This run uses the IHP SG13G2 PDK with a modified .lib file. The gates' delay, capacitance and power values were changed, so the results differ from those of the original IHP SG13G2. The other PDK files (.lef, .gds, wire RC) are unchanged.

## src/rtl/vga_hsync_monitor.sv

```systemverilog
// vga_hsync_monitor: measures hsync/DE line timing against expected
// parameters, tracks pixel index and declares lock after matching lines.
module vga_hsync_monitor #(
  parameter int SYNC_TIME    = 96,
  parameter int DISPLAY_TIME = 640,
  parameter int TOTAL        = 800,
  parameter int LOCK_LINES   = 4
) (
  input  logic        clk,
  input  logic        rst,
  input  logic        clk_25Mhz,
  input  logic        horizontal_sync,
  input  logic        horizontal_display_sync,
  output logic [9:0]  pixel_x,
  output logic        pixel_valid,
  output logic        line_start,
  output logic [10:0] sync_width,
  output logic [10:0] line_total,
  output logic [10:0] display_width,
  output logic        locked,
  output logic        timing_error
);

  localparam logic [10:0] SYNC_W = 11'(SYNC_TIME);
  localparam logic [10:0] DISP_W = 11'(DISPLAY_TIME);
  localparam logic [10:0] TOT_W  = 11'(TOTAL);
  localparam logic [3:0]  LOCK_W = 4'(LOCK_LINES);
  localparam logic [10:0] T_MAX  = 11'h7FF;
  localparam logic [10:0] T_PRE  = 11'h7FE;

  typedef enum logic [1:0] {
    SEARCH,
    MEASURE,
    LOCKED
  } state_t;

  state_t      state_q;
  state_t      state_d;
  logic        hs_prev;
  logic [10:0] tick;
  logic [10:0] de_cnt;
  logic [3:0]  match_cnt;
  logic [3:0]  match_cnt_d;
  logic        sync_seen;
  logic        locked_d;
  logic        err_d;

  logic strobe;
  logic de;
  logic fall;
  logic rise;
  logic match;
  logic timeout;

  assign strobe  = clk_25Mhz;
  assign de      = horizontal_display_sync;
  assign fall    = strobe & hs_prev & ~horizontal_sync;
  assign rise    = strobe & ~hs_prev & horizontal_sync;
  assign match   = sync_seen
                 && (sync_width == SYNC_W)
                 && (tick == TOT_W)
                 && (de_cnt == DISP_W);
  // tick is about to reach its ceiling with no edge in sight
  assign timeout = strobe & ~fall & (tick == T_PRE);

  // lock FSM: next state, lock flag and error pulse
  always_comb begin
    state_d     = state_q;
    match_cnt_d = match_cnt;
    locked_d    = locked;
    err_d       = 1'b0;
    unique case (state_q)
      SEARCH: begin
        if (fall) begin
          state_d     = MEASURE;
          match_cnt_d = 4'd0;
        end
      end
      MEASURE: begin
        if (fall) begin
          if (match) begin
            match_cnt_d = match_cnt + 4'd1;
            if (match_cnt_d == LOCK_W) begin
              state_d  = LOCKED;
              locked_d = 1'b1;
            end
          end else begin
            match_cnt_d = 4'd0;
            err_d       = 1'b1;
          end
        end else if (timeout) begin
          state_d  = SEARCH;
          locked_d = 1'b0;
          err_d    = 1'b1;
        end
      end
      LOCKED: begin
        if (fall) begin
          if (!match) begin
            state_d     = MEASURE;
            locked_d    = 1'b0;
            match_cnt_d = 4'd0;
            err_d       = 1'b1;
          end
        end else if (timeout) begin
          state_d  = SEARCH;
          locked_d = 1'b0;
          err_d    = 1'b1;
        end
      end
      default: begin
        state_d  = SEARCH;
        locked_d = 1'b0;
      end
    endcase
  end

  // FSM state, lock flag and one-clk pulse outputs
  always_ff @(posedge clk) begin
    if (rst) begin
      state_q      <= SEARCH;
      match_cnt    <= 4'd0;
      locked       <= 1'b0;
      line_start   <= 1'b0;
      timing_error <= 1'b0;
    end else begin
      state_q      <= state_d;
      match_cnt    <= match_cnt_d;
      locked       <= locked_d;
      line_start   <= fall;
      timing_error <= err_d;
    end
  end

  // edge history and saturating tick / DE counters
  always_ff @(posedge clk) begin
    if (rst) begin
      hs_prev <= 1'b1;
      tick    <= 11'd0;
      de_cnt  <= 11'd0;
    end else if (strobe) begin
      hs_prev <= horizontal_sync;
      if (fall) begin
        tick   <= 11'd1;
        de_cnt <= {10'd0, de};
      end else begin
        if (tick != T_MAX) begin
          tick <= tick + 11'd1;
        end
        if (de) begin
          de_cnt <= de_cnt + 11'd1;
        end
      end
    end
  end

  // measurement captures, held through SEARCH
  always_ff @(posedge clk) begin
    if (rst) begin
      sync_seen     <= 1'b0;
      sync_width    <= 11'd0;
      line_total    <= 11'd0;
      display_width <= 11'd0;
    end else if (strobe) begin
      if (rise) begin
        sync_width <= tick;
        sync_seen  <= 1'b1;
      end
      if (fall) begin
        sync_seen <= 1'b0;
        if (state_q != SEARCH) begin
          line_total    <= tick;
          display_width <= de_cnt;
        end
      end
    end
  end

  // active-pixel index; a DE pixel on the falling edge starts the new line
  always_ff @(posedge clk) begin
    if (rst) begin
      pixel_x     <= 10'd0;
      pixel_valid <= 1'b0;
    end else if (strobe) begin
      pixel_valid <= de;
      if (de) begin
        pixel_x <= fall ? 10'd0 : de_cnt[9:0];
      end
    end
  end

endmodule

```

## config.mk

```make
export PLATFORM = ihp-sg13g2
export DESIGN_NAME = vga_hsync_monitor
export DESIGN_NICKNAME = d
export VERILOG_FILES = /design/src/rtl/vga_hsync_monitor.sv
export SDC_FILE = /design/constraint.sdc
export NUM_CORES = 1
export LEC_CHECK = 0
export BUFFER_PORTS_ARGS = -buffer_cell sg13g2_buf_4
export CORE_UTILIZATION = 58
export CTS_BUF_LIST = sg13g2_buf_16
export CTS_CLUSTER_SIZE = 6
export DETAILED_ROUTE_END_ITERATION = 10
export LIB_FILES = /design/modified/sg13g2_stdcell_typ_1p20V_25C.lib
export PLACE_DENSITY = 0.82
export SETUP_SLACK_MARGIN = 0.1
export SLEW_MARGIN = 40
export SYNTH_ARGS = -nofsm -noshare
export SYNTH_HDL_FRONTEND = slang
export SYNTH_SLANG_ARGS = --single-unit
export TNS_END_PERCENT = 1
```

## constraint.sdc

```tcl
create_clock -name clk -period 1.1 [get_ports clk]
set_input_delay 0.22 -clock clk [delete_from_list [all_inputs] [get_ports clk]]
set_output_delay 0.22 -clock clk [all_outputs]
set_load 0.01 [all_outputs]
```

## ihp-sg13g2_excerpts/config.mk

```make
# Excerpt of ihp-sg13g2/config.mk
# The design's config.mk overrides what is set with ?=.
export DONT_USE_CELLS += \
sg13g2_lgcp_1 \
sg13g2_sighold \
sg13g2_slgcp_1 \
sg13g2_dfrbp_2
export IO_PLACER_V ?= Metal2
export IO_PLACER_H ?= Metal3
export CORE_MARGIN ?= 17.5
export PLACE_DENSITY ?= 0.65
export MIN_ROUTING_LAYER    ?= Metal2
export MAX_ROUTING_LAYER    ?= Metal5
```

## ihp-sg13g2_excerpts/tech.lef

```lef
# Excerpt of ihp-sg13g2/lef/sg13g2_tech.lef
LAYER Metal1
  TYPE ROUTING ;
  DIRECTION HORIZONTAL ;
  PITCH 0.42 ;
  WIDTH 0.16 ;
END Metal1
LAYER Metal2
  TYPE ROUTING ;
  DIRECTION VERTICAL ;
  PITCH 0.48 ;
  WIDTH 0.20 ;
END Metal2
LAYER Metal3
  TYPE ROUTING ;
  DIRECTION HORIZONTAL ;
  PITCH 0.42 ;
  WIDTH 0.20 ;
END Metal3
LAYER Metal4
  TYPE ROUTING ;
  DIRECTION VERTICAL ;
  PITCH 0.48 ;
  WIDTH 0.20 ;
END Metal4
LAYER Metal5
  TYPE ROUTING ;
  DIRECTION HORIZONTAL ;
  PITCH 0.42 ;
  WIDTH 0.20 ;
END Metal5
# Excerpt of ihp-sg13g2/lef/sg13g2_stdcell.lef
SITE CoreSite
  CLASS CORE ;
  SIZE 0.48 BY 3.78 ;
END CoreSite
```

## ihp-sg13g2_excerpts/setRC.tcl

```tcl
# Excerpt of ihp-sg13g2/setRC.tcl
# Resistance in kohm and capacitance in pF, per um of wire. Final timing uses extracted values instead.
set_layer_rc -layer Metal2 -resistance 2.53519E-03 -capacitance 1.69121E-04
set_layer_rc -layer Metal3 -resistance 1.54329E-03 -capacitance 1.82832E-04
set_layer_rc -layer Metal4 -resistance 6.31424E-04 -capacitance 1.66454E-04
set_layer_rc -layer Metal5 -resistance 6.84051E-04 -capacitance 8.57431E-05
set_wire_rc -signal -resistance 2.07259E-03 -capacitance 1.73072E-04
set_wire_rc -clock -resistance 2.48603E-03 -capacitance 1.44812E-04
```

## ihp-sg13g2_excerpts/modified/cells.lib

```liberty
/* modified .lib: these are not the original PDK's values */
/* An excerpt, not the whole library; the values are the modified ones that the flow read. Cells:
   for some kinds of gate, the type with the most total area after synthesis of the first run. Some
   cells of the worst setup path after layout of the first run are included. Delay tables are given
   for some arcs of that path, cut to the rows and columns near its slews and loads. Where several
   tables fit an arc's edges, the slowest sets its delay; tables that set no delay on this path are
   left out. The other tables are samples, cut to their first index points. Other cells, attributes
   and tables are omitted. */
/* /design/modified/sg13g2_stdcell_typ_1p20V_25C.lib (modified) */
library (sg13g2_stdcell_typ_1p20V_25C) {
  delay_model : table_lookup;
  capacitive_load_unit (1,pf);
  leakage_power_unit : "1pW";
  time_unit : "1ns";
  voltage_unit : "1V";
  nom_voltage : 1.2;
  power_lut_template (POWER_7x7ds1) {
    variable_1 : input_transition_time;
    variable_2 : total_output_net_capacitance;
  }
  lu_table_template (TIMING_DELAY_7x7ds1) {
    variable_1 : input_net_transition;
    variable_2 : total_output_net_capacitance;
  }
  power_lut_template (passive_POWER_7x1ds1) {
    variable_1 : input_transition_time;
  }
  cell (sg13g2_a21oi_1) {
    area : 9.072;
    cell_leakage_power : 111.043;
    pin (Y) {
      direction : "output";
      function : "!((A1*A2)+B1)";
      timing () {
        related_pin : "A1";
        timing_sense : negative_unate;
        timing_type : combinational;
        cell_rise (TIMING_DELAY_7x7ds1) {
          index_1 ("0.0186, 0.0966");
          index_2 ("0.001, 0.0234");
          values ( \
            "0.0445647, 0.169768", \
            "0.0690154, 0.200604" \
          );
        }
      }
      internal_power () {
        related_pin : "B1";
        rise_power (POWER_7x7ds1) {
          index_1 ("0.0186, 0.0966, 0.174");
          index_2 ("0.001, 0.0234, 0.039");
          values ( \
            "0.00231502, 0.00277691, 0.0027343", \
            "0.00225366, 0.00252001, 0.00256959", \
            "0.00241263, 0.00244099, 0.00250241" \
          );
        }
      }
    }
    pin (A1) {
      direction : "input";
      capacitance : 0.00298378;
    }
    pin (A2) {
      direction : "input";
      capacitance : 0.003019;
    }
    pin (B1) {
      direction : "input";
      capacitance : 0.00284951;
    }
  }
  cell (sg13g2_and2_1) {
    area : 9.072;
    cell_leakage_power : 119.721;
    pin (X) {
      direction : "output";
      function : "(A*B)";
    }
    pin (A) {
      direction : "input";
      capacitance : 0.0021866;
    }
    pin (B) {
      direction : "input";
      capacitance : 0.00218106;
    }
  }
  cell (sg13g2_and4_2) {
    area : 16.3296;
    pin (X) {
      direction : "output";
      function : "(A*B*C*D)";
      timing () {
        related_pin : "A";
        timing_sense : positive_unate;
        timing_type : combinational;
        cell_rise (TIMING_DELAY_7x7ds1) {
          index_1 ("0.0186, 0.0966, 0.174");
          index_2 ("0.001, 0.0468");
          values ( \
            "0.12093, 0.20551", \
            "0.148092, 0.232858", \
            "0.172141, 0.257558" \
          );
        }
      }
    }
    pin (A) {
      direction : "input";
      capacitance : 0.00204136;
    }
    pin (B) {
      direction : "input";
      capacitance : 0.00214362;
    }
    pin (C) {
      direction : "input";
      capacitance : 0.00214174;
    }
    pin (D) {
      direction : "input";
      capacitance : 0.00214751;
    }
  }
  cell (sg13g2_buf_1) {
    area : 7.2576;
    cell_leakage_power : 166.579;
    pin (X) {
      direction : "output";
      function : "A";
      timing () {
        related_pin : "A";
        timing_sense : positive_unate;
        timing_type : combinational;
        cell_rise (TIMING_DELAY_7x7ds1) {
          index_1 ("0.0186, 0.0966, 0.174");
          index_2 ("0.001, 0.0234, 0.039");
          values ( \
            "0.0318086, 0.0738016, 0.10169", \
            "0.0531036, 0.0955059, 0.12344", \
            "0.0664243, 0.109299, 0.13718" \
          );
        }
      }
    }
    pin (A) {
      direction : "input";
      capacitance : 0.00205968;
    }
  }
  cell (sg13g2_dfrbpq_1) {
    area : 48.9888;
    cell_leakage_power : 592.199;
    pin (Q) {
      direction : "output";
      function : "IQ";
      timing () {
        related_pin : "CLK";
        timing_sense : non_unate;
        timing_type : rising_edge;
        cell_fall (TIMING_DELAY_7x7ds1) {
          index_1 ("0.0186, 0.0966");
          index_2 ("0.001, 0.0234");
          values ( \
            "0.104914, 0.1422", \
            "0.130488, 0.16786" \
          );
        }
      }
    }
    pin (CLK) {
      direction : "input";
      capacitance : 0.00279738;
      internal_power () {
        rise_power (passive_POWER_7x1ds1) {
          index_1 ("0.0186, 0.0966, 0.174");
          values ( \
            "0.0106049, 0.0102341, 0.0102594" \
          );
        }
      }
    }
    pin (D) {
      direction : "input";
      capacitance : 0.00143382;
    }
    pin (RESET_B) {
      direction : "input";
      capacitance : 0.00513753;
    }
    ff (IQ,IQN) {
      clear : "RESET_B'";
      clocked_on : "CLK";
      next_state : "D";
    }
  }
  cell (sg13g2_inv_1) {
    area : 5.4432;
    cell_leakage_power : 67.4134;
    pin (Y) {
      direction : "output";
      function : "!(A)";
      timing () {
        related_pin : "A";
        timing_sense : negative_unate;
        timing_type : combinational;
        cell_rise (TIMING_DELAY_7x7ds1) {
          index_1 ("0.0186, 0.0966");
          index_2 ("0.001, 0.0234");
          values ( \
            "0.0189195, 0.0781051", \
            "0.0366467, 0.117189" \
          );
        }
      }
    }
    pin (A) {
      direction : "input";
      capacitance : 0.00223661;
    }
  }
  cell (sg13g2_mux2_1) {
    area : 18.144;
    cell_leakage_power : 285.753;
    pin (X) {
      direction : "output";
      function : "(!S*A0)+(S*A1)";
      timing () {
        related_pin : "S";
        timing_sense : negative_unate;
        timing_type : combinational;
        when : "(A0 * !A1)";
        cell_fall (TIMING_DELAY_7x7ds1) {
          index_1 ("0.0186, 0.0966, 0.174");
          index_2 ("0.001, 0.0234");
          values ( \
            "0.0970249, 0.143279", \
            "0.120394, 0.166598", \
            "0.135286, 0.181407" \
          );
        }
      }
    }
    pin (A0) {
      direction : "input";
      capacitance : 0.00211322;
    }
    pin (A1) {
      direction : "input";
      capacitance : 0.0021923;
    }
    pin (S) {
      direction : "input";
      capacitance : 0.00383824;
    }
  }
  cell (sg13g2_nand2_1) {
    area : 7.2576;
    cell_leakage_power : 138.118;
    pin (Y) {
      direction : "output";
      function : "!(A*B)";
      timing () {
        related_pin : "A";
        timing_sense : negative_unate;
        timing_type : combinational;
        cell_rise (TIMING_DELAY_7x7ds1) {
          index_1 ("0.0186, 0.0966, 0.174");
          index_2 ("0.001, 0.0234, 0.039");
          values ( \
            "0.0195375, 0.0746999, 0.111883", \
            "0.0375868, 0.111381, 0.14989", \
            "0.0465942, 0.140445, 0.183553" \
          );
        }
      }
      internal_power () {
        related_pin : "B";
        rise_power (POWER_7x7ds1) {
          index_1 ("0.0186, 0.0966, 0.174");
          index_2 ("0.001, 0.0234, 0.039");
          values ( \
            "0.00147698, 0.00158869, 0.00157", \
            "0.00136147, 0.00148561, 0.00148955", \
            "0.00144956, 0.00143892, 0.00146702" \
          );
        }
      }
    }
    pin (A) {
      direction : "input";
      capacitance : 0.0026262;
    }
    pin (B) {
      direction : "input";
      capacitance : 0.00271009;
    }
  }
  cell (sg13g2_nor2_1) {
    area : 7.2576;
    cell_leakage_power : 101.996;
    pin (Y) {
      direction : "output";
      function : "!(A+B)";
    }
    pin (A) {
      direction : "input";
      capacitance : 0.00316231;
    }
    pin (B) {
      direction : "input";
      capacitance : 0.00303582;
    }
  }
  cell (sg13g2_nor3_1) {
    area : 9.072;
    pin (Y) {
      direction : "output";
      function : "!(A+B+C)";
      timing () {
        related_pin : "C";
        timing_sense : negative_unate;
        timing_type : combinational;
        cell_fall (TIMING_DELAY_7x7ds1) {
          index_1 ("0.0186, 0.0966, 0.174");
          index_2 ("0.001, 0.0234, 0.039");
          values ( \
            "0.0229095, 0.0703747, 0.102252", \
            "0.0455265, 0.114665, 0.14945", \
            "0.0574179, 0.147636, 0.188489" \
          );
        }
      }
    }
    pin (A) {
      direction : "input";
      capacitance : 0.00313142;
    }
    pin (B) {
      direction : "input";
      capacitance : 0.00314315;
    }
    pin (C) {
      direction : "input";
      capacitance : 0.00301471;
    }
  }
  cell (sg13g2_nor4_2) {
    area : 21.7728;
    pin (Y) {
      direction : "output";
      function : "!(A+B+C+D)";
      timing () {
        related_pin : "B";
        timing_sense : negative_unate;
        timing_type : combinational;
        cell_rise (TIMING_DELAY_7x7ds1) {
          index_1 ("0.0186, 0.0966");
          index_2 ("0.001, 0.0468, 0.078");
          values ( \
            "0.102146, 0.365961, 0.543094", \
            "0.126501, 0.391592, 0.569079" \
          );
        }
      }
      timing () {
        related_pin : "D";
        timing_sense : negative_unate;
        timing_type : combinational;
        cell_rise (TIMING_DELAY_7x7ds1) {
          index_1 ("0.0186, 0.0966");
          index_2 ("0.001, 0.0468");
          values ( \
            "0.0597753, 0.326317", \
            "0.0830757, 0.35091" \
          );
        }
      }
    }
    pin (A) {
      direction : "input";
      capacitance : 0.00598924;
    }
    pin (B) {
      direction : "input";
      capacitance : 0.00594585;
    }
    pin (C) {
      direction : "input";
      capacitance : 0.00589894;
    }
    pin (D) {
      direction : "input";
      capacitance : 0.00575533;
    }
  }
  cell (sg13g2_o21ai_1) {
    area : 9.072;
    cell_leakage_power : 112.71;
    pin (Y) {
      direction : "output";
      function : "!((A1+A2)*B1)";
      timing () {
        related_pin : "A1";
        timing_sense : negative_unate;
        timing_type : combinational;
        cell_rise (TIMING_DELAY_7x7ds1) {
          index_1 ("0.0186, 0.0966, 0.174");
          index_2 ("0.001, 0.0234");
          values ( \
            "0.0735256, 0.24599", \
            "0.104883, 0.281635", \
            "0.125272, 0.312142" \
          );
        }
      }
    }
    pin (A1) {
      direction : "input";
      capacitance : 0.00343898;
    }
    pin (A2) {
      direction : "input";
      capacitance : 0.00340741;
    }
    pin (B1) {
      direction : "input";
      capacitance : 0.00327382;
    }
  }
  cell (sg13g2_or4_1) {
    area : 14.5152;
    cell_leakage_power : 174.994;
    pin (X) {
      direction : "output";
      function : "(A+B+C+D)";
      timing () {
        related_pin : "A";
        timing_sense : positive_unate;
        timing_type : combinational;
        cell_fall (TIMING_DELAY_7x7ds1) {
          index_1 ("0.0186, 0.0966");
          index_2 ("0.001, 0.0234");
          values ( \
            "0.14347, 0.210435", \
            "0.163633, 0.230581" \
          );
        }
      }
    }
    pin (A) {
      direction : "input";
      capacitance : 0.00253609;
    }
    pin (B) {
      direction : "input";
      capacitance : 0.00244721;
    }
    pin (C) {
      direction : "input";
      capacitance : 0.0024151;
    }
    pin (D) {
      direction : "input";
      capacitance : 0.00233464;
    }
  }
  cell (sg13g2_tiehi) {
    area : 7.2576;
    cell_leakage_power : 83.6152;
    pin (L_HI) {
      direction : "output";
      function : "1";
    }
  }
  cell (sg13g2_xnor2_1) {
    area : 14.5152;
    cell_leakage_power : 262.935;
    pin (Y) {
      direction : "output";
      function : "!(A^B)";
      timing () {
        related_pin : "A";
        timing_sense : non_unate;
        timing_type : combinational;
        cell_rise (TIMING_DELAY_7x7ds1) {
          index_1 ("0.0186, 0.0966, 0.174");
          index_2 ("0.001, 0.0234");
          values ( \
            "0.056028, 0.192007", \
            "0.0843959, 0.22514", \
            "0.102019, 0.253758" \
          );
        }
      }
    }
    pin (A) {
      direction : "input";
      capacitance : 0.00432878;
    }
    pin (B) {
      direction : "input";
      capacitance : 0.003918;
    }
  }
}
```

The following results are with the modified .lib, not the original.
After elaboration in Yosys (flattened, before gate mapping)

Cells that the tools add are included.

Bits in registers: 77
Output and inout port bits: 47

Add/subtract/negate cells: 3
Equality and inequality tests: 15
Mux-type cells: 31
Bitwise logic cells: 11
Reductions and logical operators: 20

Operators by type and width:

| kind                  | number |
|---|---|
| $mux 11               | 4 |
| $add 11x1->11 const B | 2 |
| $eq 11x10->1 const B  | 2 |
| $mux 4                | 5 |
| $mux 2                | 7 |
| $pmux 4 s3            | 1 |
| $eq 11x11->1 const B  | 1 |
| $eq 11x7->1 const B   | 1 |
| $mux 1                | 11 |
| $ne 11x11->1 const B  | 1 |
| $mux 10               | 1 |
| $reduce_and 2->1      | 5 |
| $ne 3x3->1 const B    | 3 |
| $ne 2x2->1 const B    | 4 |
| $reduce_and 4->1      | 2 |
| $reduce_bool 2->1     | 4 |
| $and 1x1->1           | 6 |
| $pmux 2 s3            | 1 |
| $not 1->1             | 5 |
| $reduce_and 5->1      | 1 |
| $add 4x1->4 const B   | 1 |
| $eq 4x3->1 const B    | 1 |
| $reduce_or 2->1       | 2 |
| $logic_and 1x1->1     | 3 |
| 6 further kinds       | 6 |

Logic depth before layout (Yosys ltp)

Gate-level depths: netlist of the first run.

Depth after elaboration: 8
Depth in mapped cells: 8
Depth with buffers taken out: 6

Least setup slack after synthesis of the first run

No wires, ideal clock.

Path type: input -> register
Start: in clk_25Mhz
End: reg de_cnt[10]
Arrival time: 0.884 ns
Path slack: 0.134 ns
Stages on the path: 6
Buffers on the path: 0
Cells stage by stage: and4_1 -> nand4_1 -> nor2_2 -> nand4_1 -> xor2_1 -> nor2_1

Longest elaborated chain between the ends: 4
Elaborated cells on any way between the ends: 5

Ends and longest elaborated chain:

| item                               | RTL line | RTL |
|---|---|---|
| start, declared                    | 11       | `input logic clk_25Mhz,` |
| $and 1x1->1 (2 in series)          | 57       | `assign fall = strobe & hs_prev & ~horizontal_sync;` |
| $reduce_bool 2->1 (no source line) | -        |  |
| $reduce_and 2->1 (no source line)  | -        |  |
| end signal, assigned               | 145      | `de_cnt <= {10'd0, de};` |
| end signal, assigned               | 151      | `de_cnt <= de_cnt + 11'd1;` |
| end, declared                      | 41       | `logic [10:0] de_cnt;` |

Parallel ways exist; a longest one is shown, timed or not.
A chain may end at the register's enable or synchronous reset.

Final worst setup path of the first run

Start: reg de_cnt[5]
End: reg locked

Longest elaborated chain between the ends: 4
Elaborated cells on any way between the ends: 5

Ends and longest elaborated chain:

| item                                  | RTL line | RTL |
|---|---|---|
| $eq 11x10->1 (*)                      | 62       | `&& (de_cnt == DISP_W);` |
| $logic_and 1x1->1 (*)                 | 62       |  |
| $ne 3x3->1 (no source line)           | -        |  |
| $reduce_and 4->1 (no source line) (*) | -        |  |
| end signal, assigned                  | 129      | `locked <= locked_d;` |
| end, declared                         | 20       | `output logic locked,` |

Mark *: on every way between the ends. The rest lies on a longest branch, timed or not.

The excerpt's cells in the synthesized netlist of the first run

Instances and area:

| cell                          | number | total area (sq um) |
|---|---|---|
| dfrbpq_1                      | 77     | 3772.1 |
| nand2_1                       | 86     | 624.2 |
| a21oi_1                       | 56     | 508.0 |
| nor2_1                        | 34     | 246.8 |
| buf_1                         | 21     | 152.4 |
| inv_1                         | 25     | 136.1 |
| nor3_1                        | 11     | 99.8 |
| o21ai_1                       | 11     | 99.8 |
| and2_1                        | 10     | 90.7 |
| xnor2_1                       | 6      | 87.1 |
| nor4_2                        | 3      | 65.3 |
| or4_1                         | 4      | 58.1 |
| mux2_1                        | 2      | 36.3 |
| tiehi                         | 1      | 7.3 |
| types not in the excerpt (18) | 81     | 930.3 |
| total                         | 428    | 6914.2 |

Slew, load and delay along the final worst setup path of the first run

Loads are pin plus wire capacitance. Wire resistance can move a delay away from a plain table lookup.

Path type: register -> register
Launch clock arrival: 0.1191 ns

Arc by arc:

| cell     | pins     | edges        | input wire delay (ns) | slew at the input (ns) | fanout | load capacitance (pF) | arc delay (ns) | output arrival (ns) |
|---|---|---|---|---|---|---|---|---|
| dfrbpq_1 | CLK -> Q | rise -> fall | 0.0000                | 0.0139                 | 2      | 0.0072                | 0.1136         | 0.2327 |
| or4_1    | A -> X   | fall -> fall | 0.0000                | 0.0212                 | 1      | 0.0062                | 0.1597         | 0.3924 |
| nor4_2   | D -> Y   | fall -> rise | 0.0000                | 0.0389                 | 2      | 0.0114                | 0.1261         | 0.5186 |
| and4_2   | A -> X   | rise -> rise | 0.0002                | 0.1478                 | 3      | 0.0165                | 0.1928         | 0.7116 |
| nor3_1   | C -> Y   | rise -> fall | 0.0003                | 0.0576                 | 1      | 0.0066                | 0.0488         | 0.7606 |
| nor4_2   | B -> Y   | fall -> rise | 0.0000                | 0.0473                 | 1      | 0.0093                | 0.1588         | 0.9194 |
| mux2_1   | S -> X   | rise -> fall | 0.0001                | 0.1316                 | 1      | 0.0074                | 0.1402         | 1.0598 |

Arrival time: 1.0599 ns
Required time: 1.1386 ns
Path slack: 0.0787 ns

The following results are with the modified .lib, not the original.
==> results of run 1 <==
kinds of logic (layout without fill, tap and decap cells):
logic type / after synthesis / in the layout / synth area share
AOI/OAI and AO/OA: 84 / 84 / 0.1167
xor gates and xnor gates: 12 / 12 / 0.02519
buffers and inverters: 51 / 160 / 0.05248
DFF: 77 / 77 / 0.5456
muxes: 2 / 2 / 0.005248
other: 1 / 77 / 0.001050
and+or+nand+nor: 201 / 201 / 0.2538
routing by layer:
metal / wire length, um / global-route usage
Metal5: 48 / 0
Metal4: 783 / 0.003944
Metal3: 5998 / 0.1420
Metal2: 7603 / 0.2642
registers in the layout, summed over array words and instances (netlist names):
name	flops
de_cnt	11
display_width	11
line_total	11
sync_width	11
tick	11
pixel_x	10
match_cnt	4
state_q	2
hs_prev	1
line_start	1
locked	1
pixel_valid	1
sync_seen	1
timing_error	1
final timing paths:
| kind | start | to | slack (ns) |
|---|---|---|---|
| worst max register to register | de_cnt[5] | locked | 0.08 |
| worst min register to register | display_width[7] | display_width[7] | 0.22 |
| worst max-delay path | de_cnt[5] | locked | 0.08 |
| worst min-delay path | rst | display_width[0] | 0.21 |
worst max-delay path, delay by kind of cell, from the launching register on:
kind	cells	cell delay, ns
flip-flops	1	0.11
multiplexers	1	0.14
AND/OR/NAND/NOR	5	0.69
cells in the mapped netlist (all sizes together):
| cell | instances | area share |
|---|---|---|
| nor2b | 2 | 0.0026 |
| nand4 | 7 | 0.011 |
| and2 | 10 | 0.013 |
| xor2 | 6 | 0.013 |
| or4 | 4 | 0.0084 |
| o21ai | 11 | 0.014 |
| nand3 | 10 | 0.013 |
| and3 | 5 | 0.0092 |
| or3 | 3 | 0.0055 |
| or2 | 3 | 0.0039 |
| a21oi | 56 | 0.073 |
| nand2 | 86 | 0.090 |
| nor3 | 11 | 0.014 |
| a21o | 2 | 0.0037 |
| and4 | 3 | 0.0063 |
| a221oi | 3 | 0.0063 |
| nor4 | 9 | 0.019 |
| nand2b | 8 | 0.010 |
| buf | 26 | 0.033 |
| inv | 25 | 0.020 |
| dfrbpq | 77 | 0.55 |
| xnor2 | 6 | 0.013 |
| tiehi | 1 | 0.0010 |
| mux2 | 2 | 0.0052 |
| nor2 | 35 | 0.037 |
| a22oi | 12 | 0.019 |
| nand3b | 5 | 0.0092 |
through the flow:
stage                       util  instance area [um^2]  cells
after global routing      0.8123                  9326    613
final                     0.8123                  9326    613
after global placement    0.7393                  8488    592
after CTS                 0.8119                  9322    613
after detailed placement  0.7393                  8488    592
after floorplan                -                  7466    504
power breakdown:
part           switching (W)  internal (W)
Sequential         0.0000120       0.00368
Combinational       0.000151     0.0000642
Clock               0.000868       0.00184
final cells by class:
| class | count | area [um^2] | share of cell area |
|---|---|---|---|
| clock inverter | 3 | 16.33 | 0.001751 |
| timing repair buffer | 115 | 1265 | 0.1356 |
| tie | 77 | 558.8 | 0.05992 |
| multi-input combinational | 299 | 2807 | 0.3010 |
| inverter | 25 | 136.1 | 0.01459 |
| clock buffer | 17 | 771.1 | 0.08268 |
| sequential | 77 | 3772 | 0.4045 |
timing repair:
item,CTS,global route
setup endpoints to repair,11,19
setup buffers,1,0
cloned,0,0
pin swaps,3,2
gates resized for setup,6,2
==> impl_summary.log, run 1 <==
INFO  metric outcome = complete, but fails checks
INFO  metric violations_in_the_final_reports = fanout limit
INFO  metric ys.warnings.count = 1
INFO  metric total_power_consumption_of_the_routed_design = 0.006615 W
INFO  metric cp_data_required_time = between 1 and 1.5 ns
INFO  metric hold-worst-slack = between 0.2 and 0.25 ns
INFO  metric max_clock_freq = approximately 0.98 GHz
INFO  metric fanout_violations = 1
INFO  metric wire_per_inst = between 20 and 25 um
INFO  metric firstDrtPassIters = 4
INFO  metric syn_inst = roughly 430
INFO  metric route.antenna.remaining_nets = 0
INFO  metric ys_seq_area_frac = 0.5456
INFO  metric buffer_ports.inserted = between 50 and 60
INFO  metric criticalPathCategory = flop to flop
INFO  metric std_cell_rows = 28
INFO  metric place_hpwl = 10780 um
INFO  metric initial_core_util = 0.6022
INFO  metric core = 11480 um^2
INFO  metric worst_slew_margin_relative_to_its_limit = 0.8966
INFO  metric floorplan.die_area = slightly above 20000 um^2
INFO  metric cp_max_fo = 3
INFO  metric clock_path_buffers = 2
INFO  metric postCtsHoldBufs = 0
INFO  metric cts_num_sinks = slightly below 80
INFO  metric cts-root-buf = sg13g2_buf_16
INFO  metric globalRouteTotalUtil = 0.09856
INFO  metric first_global_vias = between 3000 and 4000
INFO  metric routed_wl = about 14000 um
INFO  metric worst_clock_skew = approximately 0.0032 ns
INFO  metric total_standard_cell_area_after_synthesis = 6915 um^2
INFO  metric antenna_found_initial = 0
INFO  metric max_stage_delay = around 0.19 ns
INFO  metric mostFrequentLayoutCell = sg13g2_nand2_1
INFO  metric antenna_cells_inserted = 0
INFO  metric final_hold_viol_count = 0
INFO  metric hold-path-cell-count = 2
INFO  metric tightestPinTransition = 0.2593 ns
INFO  metric cts_h_tree_depth = 4
INFO  metric synth.distinct_cells = 32
INFO  metric grt_pass1_wl = around 24000 um
INFO  metric detail_route.iter0.violations = 320
INFO  metric worst_setup_path_start_kind = flop
INFO  metric worst_r2r_path_depth = 6
INFO  metric remaining_drc_errors = 0
INFO  metric grt-ovfl-total = 0
INFO  metric max_cap_violations = 0
INFO  metric pre_cts_slack = roughly 0.031 ns
INFO  metric die_width = approximately 140 um
INFO  metric final-setup-viol-count = 0
INFO  metric cts_tree = built
INFO  metric filler_cell_count = approximately 460
INFO  metric cp_cell_sequence = or4_1 > nor4_2 > and4_2 > nor3_1 > nor4_2 > mux2_1
INFO  metric worst_ir_drop_vdd = 10370 uV
INFO  metric via_count = between 3000 and 4000
INFO  metric power.density = 709.4 nW/um^2
INFO  metric area_growth_syn_to_fin = 34.87%
INFO  metric rsz_0062_raised_after_global_routing = yes
INFO  metric insertion_delay = approximately 0.12 ns
INFO  metric cts_made_buffers = 17
INFO  metric avgViaCountPerCell = approximately 5.9
INFO  metric io-pin-count = 52
INFO  metric layout_setup_ws = slightly below 0.08 ns
INFO  metric routability_cong = a little under 0.5
INFO  metric grt_max_degree = 17
INFO  metric average_instance_area_after_synthesis = 16.16 um^2
INFO  metric report.final.slew_viol_count = 0
INFO  metric cellLeakagePower = between 200 and 300 nW
INFO  metric critical-path-slowest-cell = sg13g2_and4_2
INFO  metric arrival = approximately 1.1 ns
INFO  metric critical_path.endpoint_type = flop
INFO  metric num_tapcells = 0
INFO  metric fin_crit = between 1 and 1.5 ns
INFO  metric fin_nets = 617
INFO  metric totalNegativeSetupSlack = 0 ns
INFO  metric synth.ff_latch_count = 77
INFO  metric hp-class = input pin to flop
INFO  metric final.period_utilization = 0.9284
INFO  metric drive_above_1_share = 0.1485
INFO  metric cp_common_cell = sg13g2_nor4_2
INFO  metric cts.reportedPaths.clkPinSlew = roughly 0.01 ns
INFO  metric die_y = around 140 um
INFO  metric layout_common_cells = sg13g2_nand2_1, sg13g2_dfrbpq_1, sg13g2_tiehi, sg13g2_a21oi_1, sg13g2_buf_4
Power figures use the tool's default switching activity.
==> run 2, diff against run 1 <==
Settings changed: CAP_MARGIN from default to 20, CORE_UTILIZATION 58 to 25, PLACE_DENSITY 0.82 to 0.41, SKIP_CTS_REPAIR_TIMING from default to 1.
The following results are with the modified .lib, not the original.
==> impl_summary.log, run 2 (synthesis gave the netlist of run 1 again) <==
INFO  metric insertion_delay = around 0.13 ns
INFO  metric std_cell_rows = 43
INFO  metric globalRouteTotalUtil = 0.05378
INFO  metric violations_in_the_final_reports = fanout limit
INFO  metric final.period_utilization = 0.9513
INFO  metric multi_input_combinational_cell_area = around 2800 um^2
INFO  metric detail_route.iter0.violations = 116
INFO  metric clock_power_share = 0.413
INFO  metric max_clock_freq = ~0.96 GHz
INFO  metric cts_num_sinks = a little under 80
INFO  metric cp_data_required_time = roughly 1.1 ns
INFO  metric post_layout_nonfiller_instances = about 630
INFO  metric die_y = 201.3 um
INFO  metric via_count = 3369
INFO  metric fin_nets = about 630
INFO  metric fin_crit = 1.046 ns
INFO  metric cp_max_fo = 4
INFO  metric arrival = 1.08 ns
INFO  metric busiest_layer = Metal2
INFO  metric sw_frac_of_total = 0.1601
INFO  metric hold-worst-slack = 0.2141 ns
INFO  metric grt_pass1_wl = approximately 24000 um
INFO  metric antenna_found_initial = 0
INFO  metric worst_ir_drop_vdd = roughly 11000 uV
INFO  metric remaining_drc_errors = 0
INFO  metric routability_cong = approximately 0.48
INFO  metric place_hpwl = between 10000 and 15000 um
INFO  metric io-pin-count = between 50 and 60
INFO  metric drive_above_1_share = 0.1563
INFO  metric area_growth_syn_to_fin = 36.55%
INFO  metric metal2_usage = 0.1250
INFO  metric final-setup-viol-count = 0
INFO  metric worst_clock_skew = ~0.017 ns
INFO  metric hp-class = flop to flop
INFO  metric floorplan.die_area = between 40000 and 50000 um^2
INFO  metric avgViaCountPerCell = between 5 and 6
INFO  metric pwr-share-seq = 0.554
INFO  metric die_width = ~200 um
INFO  metric fanout_violations = 1
INFO  metric rsz_0062_raised_after_global_routing = yes
INFO  metric wire_per_inst = approximately 25 um
INFO  metric critical_path.endpoint_type = flop
INFO  metric buffer_ports.inserted = 51
INFO  metric clock_path_buffers = 2
INFO  metric num_tapcells = 0
INFO  metric critical-path-slowest-cell = sg13g2_or4_1
INFO  metric dpl.cell_count = between 600 and 700
INFO  metric power.density = ~700 nW/um^2
INFO  metric cellLeakagePower = approximately 1600 nW
INFO  metric tightestPinTransition = about 0.21 ns
INFO  metric layout_common_cells = sg13g2_nand2_1, sg13g2_tiehi, sg13g2_dfrbpq_1, sg13g2_buf_1, sg13g2_a21oi_1
INFO  metric route.antenna.remaining_nets = 0
INFO  metric path_delay_family = simple AND/OR/NAND/NOR gates
INFO  metric first_global_vias = approximately 3600
INFO  metric cell_internal_pwr = 0.005586 W
INFO  metric core = approximately 27000 um^2
INFO  metric grt_max_degree = 17
INFO  metric global_route.usage.metal4 = 0
INFO  metric outcome = complete, but fails checks
INFO  metric max_stage_delay = about 0.16 ns
INFO  metric firstDrtPassIters = 4
INFO  metric cts_h_tree_depth = 4
INFO  metric max_cap_violations = 0
INFO  metric grt-ovfl-total = 0
INFO  metric cp_common_cell = sg13g2_nor4_2
INFO  metric worstPathBufferInverterCount = 1
INFO  metric total_power_consumption_of_the_routed_design = between 0.006 and 0.007 W
INFO  metric cp_cell_sequence = or4_1 > nor4_2 > buf_2 > and4_1 > nor3_2 > nor4_2 > mux2_1
INFO  metric antenna_cells_inserted = 0
INFO  metric area.sequential = 3776 um^2
INFO  metric cts-root-buf = sg13g2_buf_16
INFO  metric cts_tree = built
INFO  metric mostFrequentLayoutCell = sg13g2_nand2_1
INFO  metric routed_wl = between 15000 and 20000 um
INFO  metric grt_use_metal3 = 0.09301
INFO  metric filler_cell_count = 1763
INFO  metric pre_cts_slack = -0.02205 ns
INFO  metric report.final.slew_viol_count = 0
INFO  metric cts_made_buffers = 17
INFO  metric layout_setup_ws = roughly 0.054 ns
INFO  metric p_switching = about 0.0011 W
INFO  metric worst_slew_margin_relative_to_its_limit = 0.9144
INFO  metric cts.reportedPaths.clkPinSlew = about 0.010 ns
INFO  metric power_frac_comb = 0.033
INFO  metric criticalPathCategory = flop to flop
INFO  metric final_hold_viol_count = 0
INFO  metric initial_core_util = 0.2569
INFO  metric worst_setup_path_start_kind = flop
[run 2: changes by cell type in the layout (fill, tap and decap cells not counted), sizes merged]
cell,previous run,this run
buf,132,146
[run 2: worst paths after layout]
path | slack (ns) | cells after the start | to | start
worst min register to register | 0.21 | 2 | display_width[8] | display_width[8]
worst max-delay path | 0.05 | 7 | locked | tick[2]
worst min-delay path | 0.21 | 2 | display_width[8] | display_width[8]
worst max register to register | 0.05 | 7 | locked | tick[2]
[run 2: power groups by stage]
stage	Sequential (W)	Clock, W	Combinational (W)
finish	0.00369	0.00274	0.000220
detailed placement	0.00370	0	0.000218
floorplan	0.00370	0	0.000141
global placement	0.00371	0	0.000217
CTS	0.00369	0.00282	0.000219
global route	0.00369	0.00293	0.000254
[run 2: layout make-up]
type	instances	area share
sequential	77	0.3999
multi-input combinational	299	0.3003
timing repair buffer	129	0.1428
clock buffer	17	0.08167
tie	77	0.05919
inverter	25	0.01441
clock inverter	3	0.001729
[run 2: worst register-to-register path, delay by kind of cell (launching register included)]
family	cells	stage delay [ns]
DFF	1	0.12
muxes	1	0.14
buffers and inverters	1	0.07
and+or+nand+nor	5	0.63
[run 2: layer usage]
metal | up-vias | wire length [um] | share of wire
Metal5 | - | 0 | 0
Metal3 | 22 | 7452 | 0.48
Metal1 | 1827 | - | -
Metal4 | 0 | 154 | 0.0098
Metal2 | 1520 | 8044 | 0.51
[run 2: through the flow]
stage / cell area [um^2] / utilization / setup TNS (ns)
after floorplan: 7466 / - / 0
after global placement: 8549 / 0.3176 / -0.002020
after detailed placement: 8549 / 0.3176 / -0.02205
after CTS: 9337 / 0.3469 / -0.06009
after global routing: 9442 / 0.3508 / -0.04998
final: 9442 / 0.3508 / 0
==> run 3, diff against run 2 <==
Settings changed: BUFFER_PORTS_ARGS -buffer_cell sg13g2_buf_4 to -buffer_cell sg13g2_buf_2.
The following results are with the modified .lib, not the original.
==> impl_summary.log, run 3 (synthesis gave the netlist of run 1 again) <==
INFO  metric initial_core_util = 0.2569
INFO  metric globalRouteTotalUtil = 0.05405
INFO  metric io-pin-count = 52
INFO  metric layout_common_cells = sg13g2_nand2_1, sg13g2_tiehi, sg13g2_dfrbpq_1, sg13g2_buf_2
INFO  metric routed_wl = about 16000 um
INFO  metric power.density = ~730 nW/um^2
INFO  metric dpl.cell_count = between 600 and 700
INFO  metric cts_made_buffers = 17
INFO  metric power_frac_comb = 0.034
INFO  metric grt_pass1_wl = 24040 um
INFO  metric pwr-share-seq = 0.552
INFO  metric antenna_found_initial = 0
INFO  metric arrival = about 1.1 ns
INFO  metric worst_ir_drop_vdd = between 8000 and 9000 uV
INFO  metric insertion_delay = between 0.1 and 0.15 ns
INFO  metric detail_route.iter0.violations = around 110
INFO  metric criticalPathCategory = flop to flop
INFO  metric worst_clock_skew = 0.009575 ns
INFO  metric fin_crit = around 1.0 ns
INFO  metric worst_r2r_path_depth = 7
INFO  metric remaining_drc_errors = 0
INFO  metric num_tapcells = 0
INFO  metric p_switching = approximately 0.0011 W
INFO  metric routability_cong = 0.4855
INFO  metric die_width = just over 200 um
INFO  metric wire_per_inst = around 26 um
INFO  metric setup.worst_path.start = de_cnt[5]
INFO  metric hold_path_end = line_total[3]
INFO  metric drive_above_1_share = 0.1685
INFO  metric max_cap_violations = 0
INFO  metric violations_in_the_final_reports = fanout limit
INFO  metric via_count = 3367
INFO  metric cts-root-buf = sg13g2_buf_16
INFO  metric sw_frac_of_total = 0.1633
INFO  metric filler_cell_count = ~1800
INFO  metric antenna_cells_inserted = 0
INFO  metric hold-path-cell-count = 2
INFO  metric worst_r2r_startpoint = de_cnt[5]
INFO  metric area_growth_syn_to_fin = 32.75%
INFO  metric critical_path.endpoint_type = flop
INFO  metric cts.reportedPaths.clkPinSlew = approximately 0.010 ns
INFO  metric cts_num_sinks = 77
INFO  metric grt_max_degree = 17
INFO  metric worst_setup_path_start_kind = flop
INFO  metric timing.rr.end = match_cnt[3]
INFO  metric outcome = complete, but fails checks
INFO  metric die_y = slightly above 200 um
INFO  metric hp-class = flop to flop
INFO  metric buffer_ports.inserted = between 50 and 60
INFO  metric floorplan.die_area = around 40000 um^2
INFO  metric tightestPinTransition = around 0.24 ns
INFO  metric fanout_violations = 1
INFO  metric firstDrtPassIters = 4
INFO  metric first_global_vias = 3470
INFO  metric avgViaCountPerCell = about 5.4
INFO  metric place_hpwl = between 10000 and 15000 um
INFO  metric clock_path_buffers = 2
INFO  metric clock_power_share = 0.414
INFO  metric report.final.slew_viol_count = 0
INFO  metric final-setup-viol-count = 0
INFO  metric final.period_utilization = 0.9207
INFO  metric worst_slew_margin_relative_to_its_limit = 0.9060
INFO  metric grt-ovfl-total = 0
INFO  metric cell_internal_pwr = 0.005586 W
INFO  metric core = around 27000 um^2
INFO  metric cts_tree = built
INFO  metric rsz_0062_raised_after_global_routing = yes
INFO  metric cp_max_fo = 2
INFO  metric reg2reg_slack = 0.09 ns
INFO  metric cp_data_required_time = roughly 1.1 ns
INFO  metric cellLeakagePower = approximately 1600 nW
INFO  metric hold_path_startpoint = line_total[3]
INFO  metric mostFrequentLayoutCell = sg13g2_nand2_1
INFO  metric max_clock_freq = between 0.9 and 1 GHz
INFO  metric fin_nets = about 630
INFO  metric route.antenna.remaining_nets = 0
INFO  metric pre_cts_slack = approximately 0.021 ns
INFO  metric std_cell_rows = 43
INFO  metric cts_h_tree_depth = 4
INFO  metric post_layout_nonfiller_instances = around 620
INFO  metric final_hold_viol_count = 0
INFO  metric layout_setup_ws = 0.08727 ns
-- run 3: cell count changes in the layout (fill, tap and decap cells not counted), sizes merged --
cell / delta
buf: -4
-- run 3: power groups by stage --
stage | Sequential, W | Combinational (W) | Clock, W
6_report | 0.00369 | 0.000224 | 0.00277
4_1_cts | 0.00368 | 0.000218 | 0.00284
3_3_place_gp | 0.00370 | 0.000216 | 0
5_1_grt | 0.00369 | 0.000256 | 0.00293
3_5_place_dp | 0.00370 | 0.000217 | 0
2_1_floorplan | 0.00370 | 0.000141 | 0
-- run 3: through the flow --
stage	area, um^2	util	hold slack (ns)	TNS, ns	power (W)
finish	9179	0.3410	0.2110	0	0.006678
CTS	9045	0.3360	0.2065	0	0.006742
detailed placement	8257	0.3068	0.2112	0	0.003919
global placement	8257	0.3068	0.2098	0	0.003918
floorplan	7466	-	0.2014	0	0.003842
global route	9179	0.3410	0.2212	-0.03645	0.006870
-- run 3: area by class of cell --
cell class	count	area [um^2]	share of cell area
inverter	25	136.1	0.01483
multi-input combinational	299	2838	0.3092
clock buffer	17	771.1	0.08401
sequential	77	3776	0.4113
tie	77	558.8	0.06088
timing repair buffer	125	1083	0.1180
clock inverter	3	16.33	0.001779
-- run 3: worst max path at each step --
stage | to | depth (start not counted) | slack [ns]
4_1_cts | locked | 7 | 0.04
5_1_grt | match_cnt[3] | 7 | -0.02
3_3_place_gp | tick[4] | 7 | 0.002
2_1_floorplan | de_cnt[10] | 6 | 0.13
3_5_place_dp | display_width[6] | 8 | 0.02
6_report | match_cnt[3] | 7 | 0.09
-- run 3: worst max-delay path, stage by stage (launching register included) --
cell and delay (ns):
sg13g2_dfrbpq_1 0.11, sg13g2_or4_1 0.17, sg13g2_nor4_2 0.14, sg13g2_nand4_1 0.10, sg13g2_buf_1 0.06, sg13g2_a221oi_1 0.13, sg13g2_xnor2_1 0.12, sg13g2_nor2b_1 0.09
-- run 3: per-layer routing --
metal	up-vias	track usage	routed length, um
Metal3	41	0.09206	7526
Metal5	-	0	0
Metal1	1825	-	-
Metal2	1501	0.1274	8169
Metal4	0	0	267
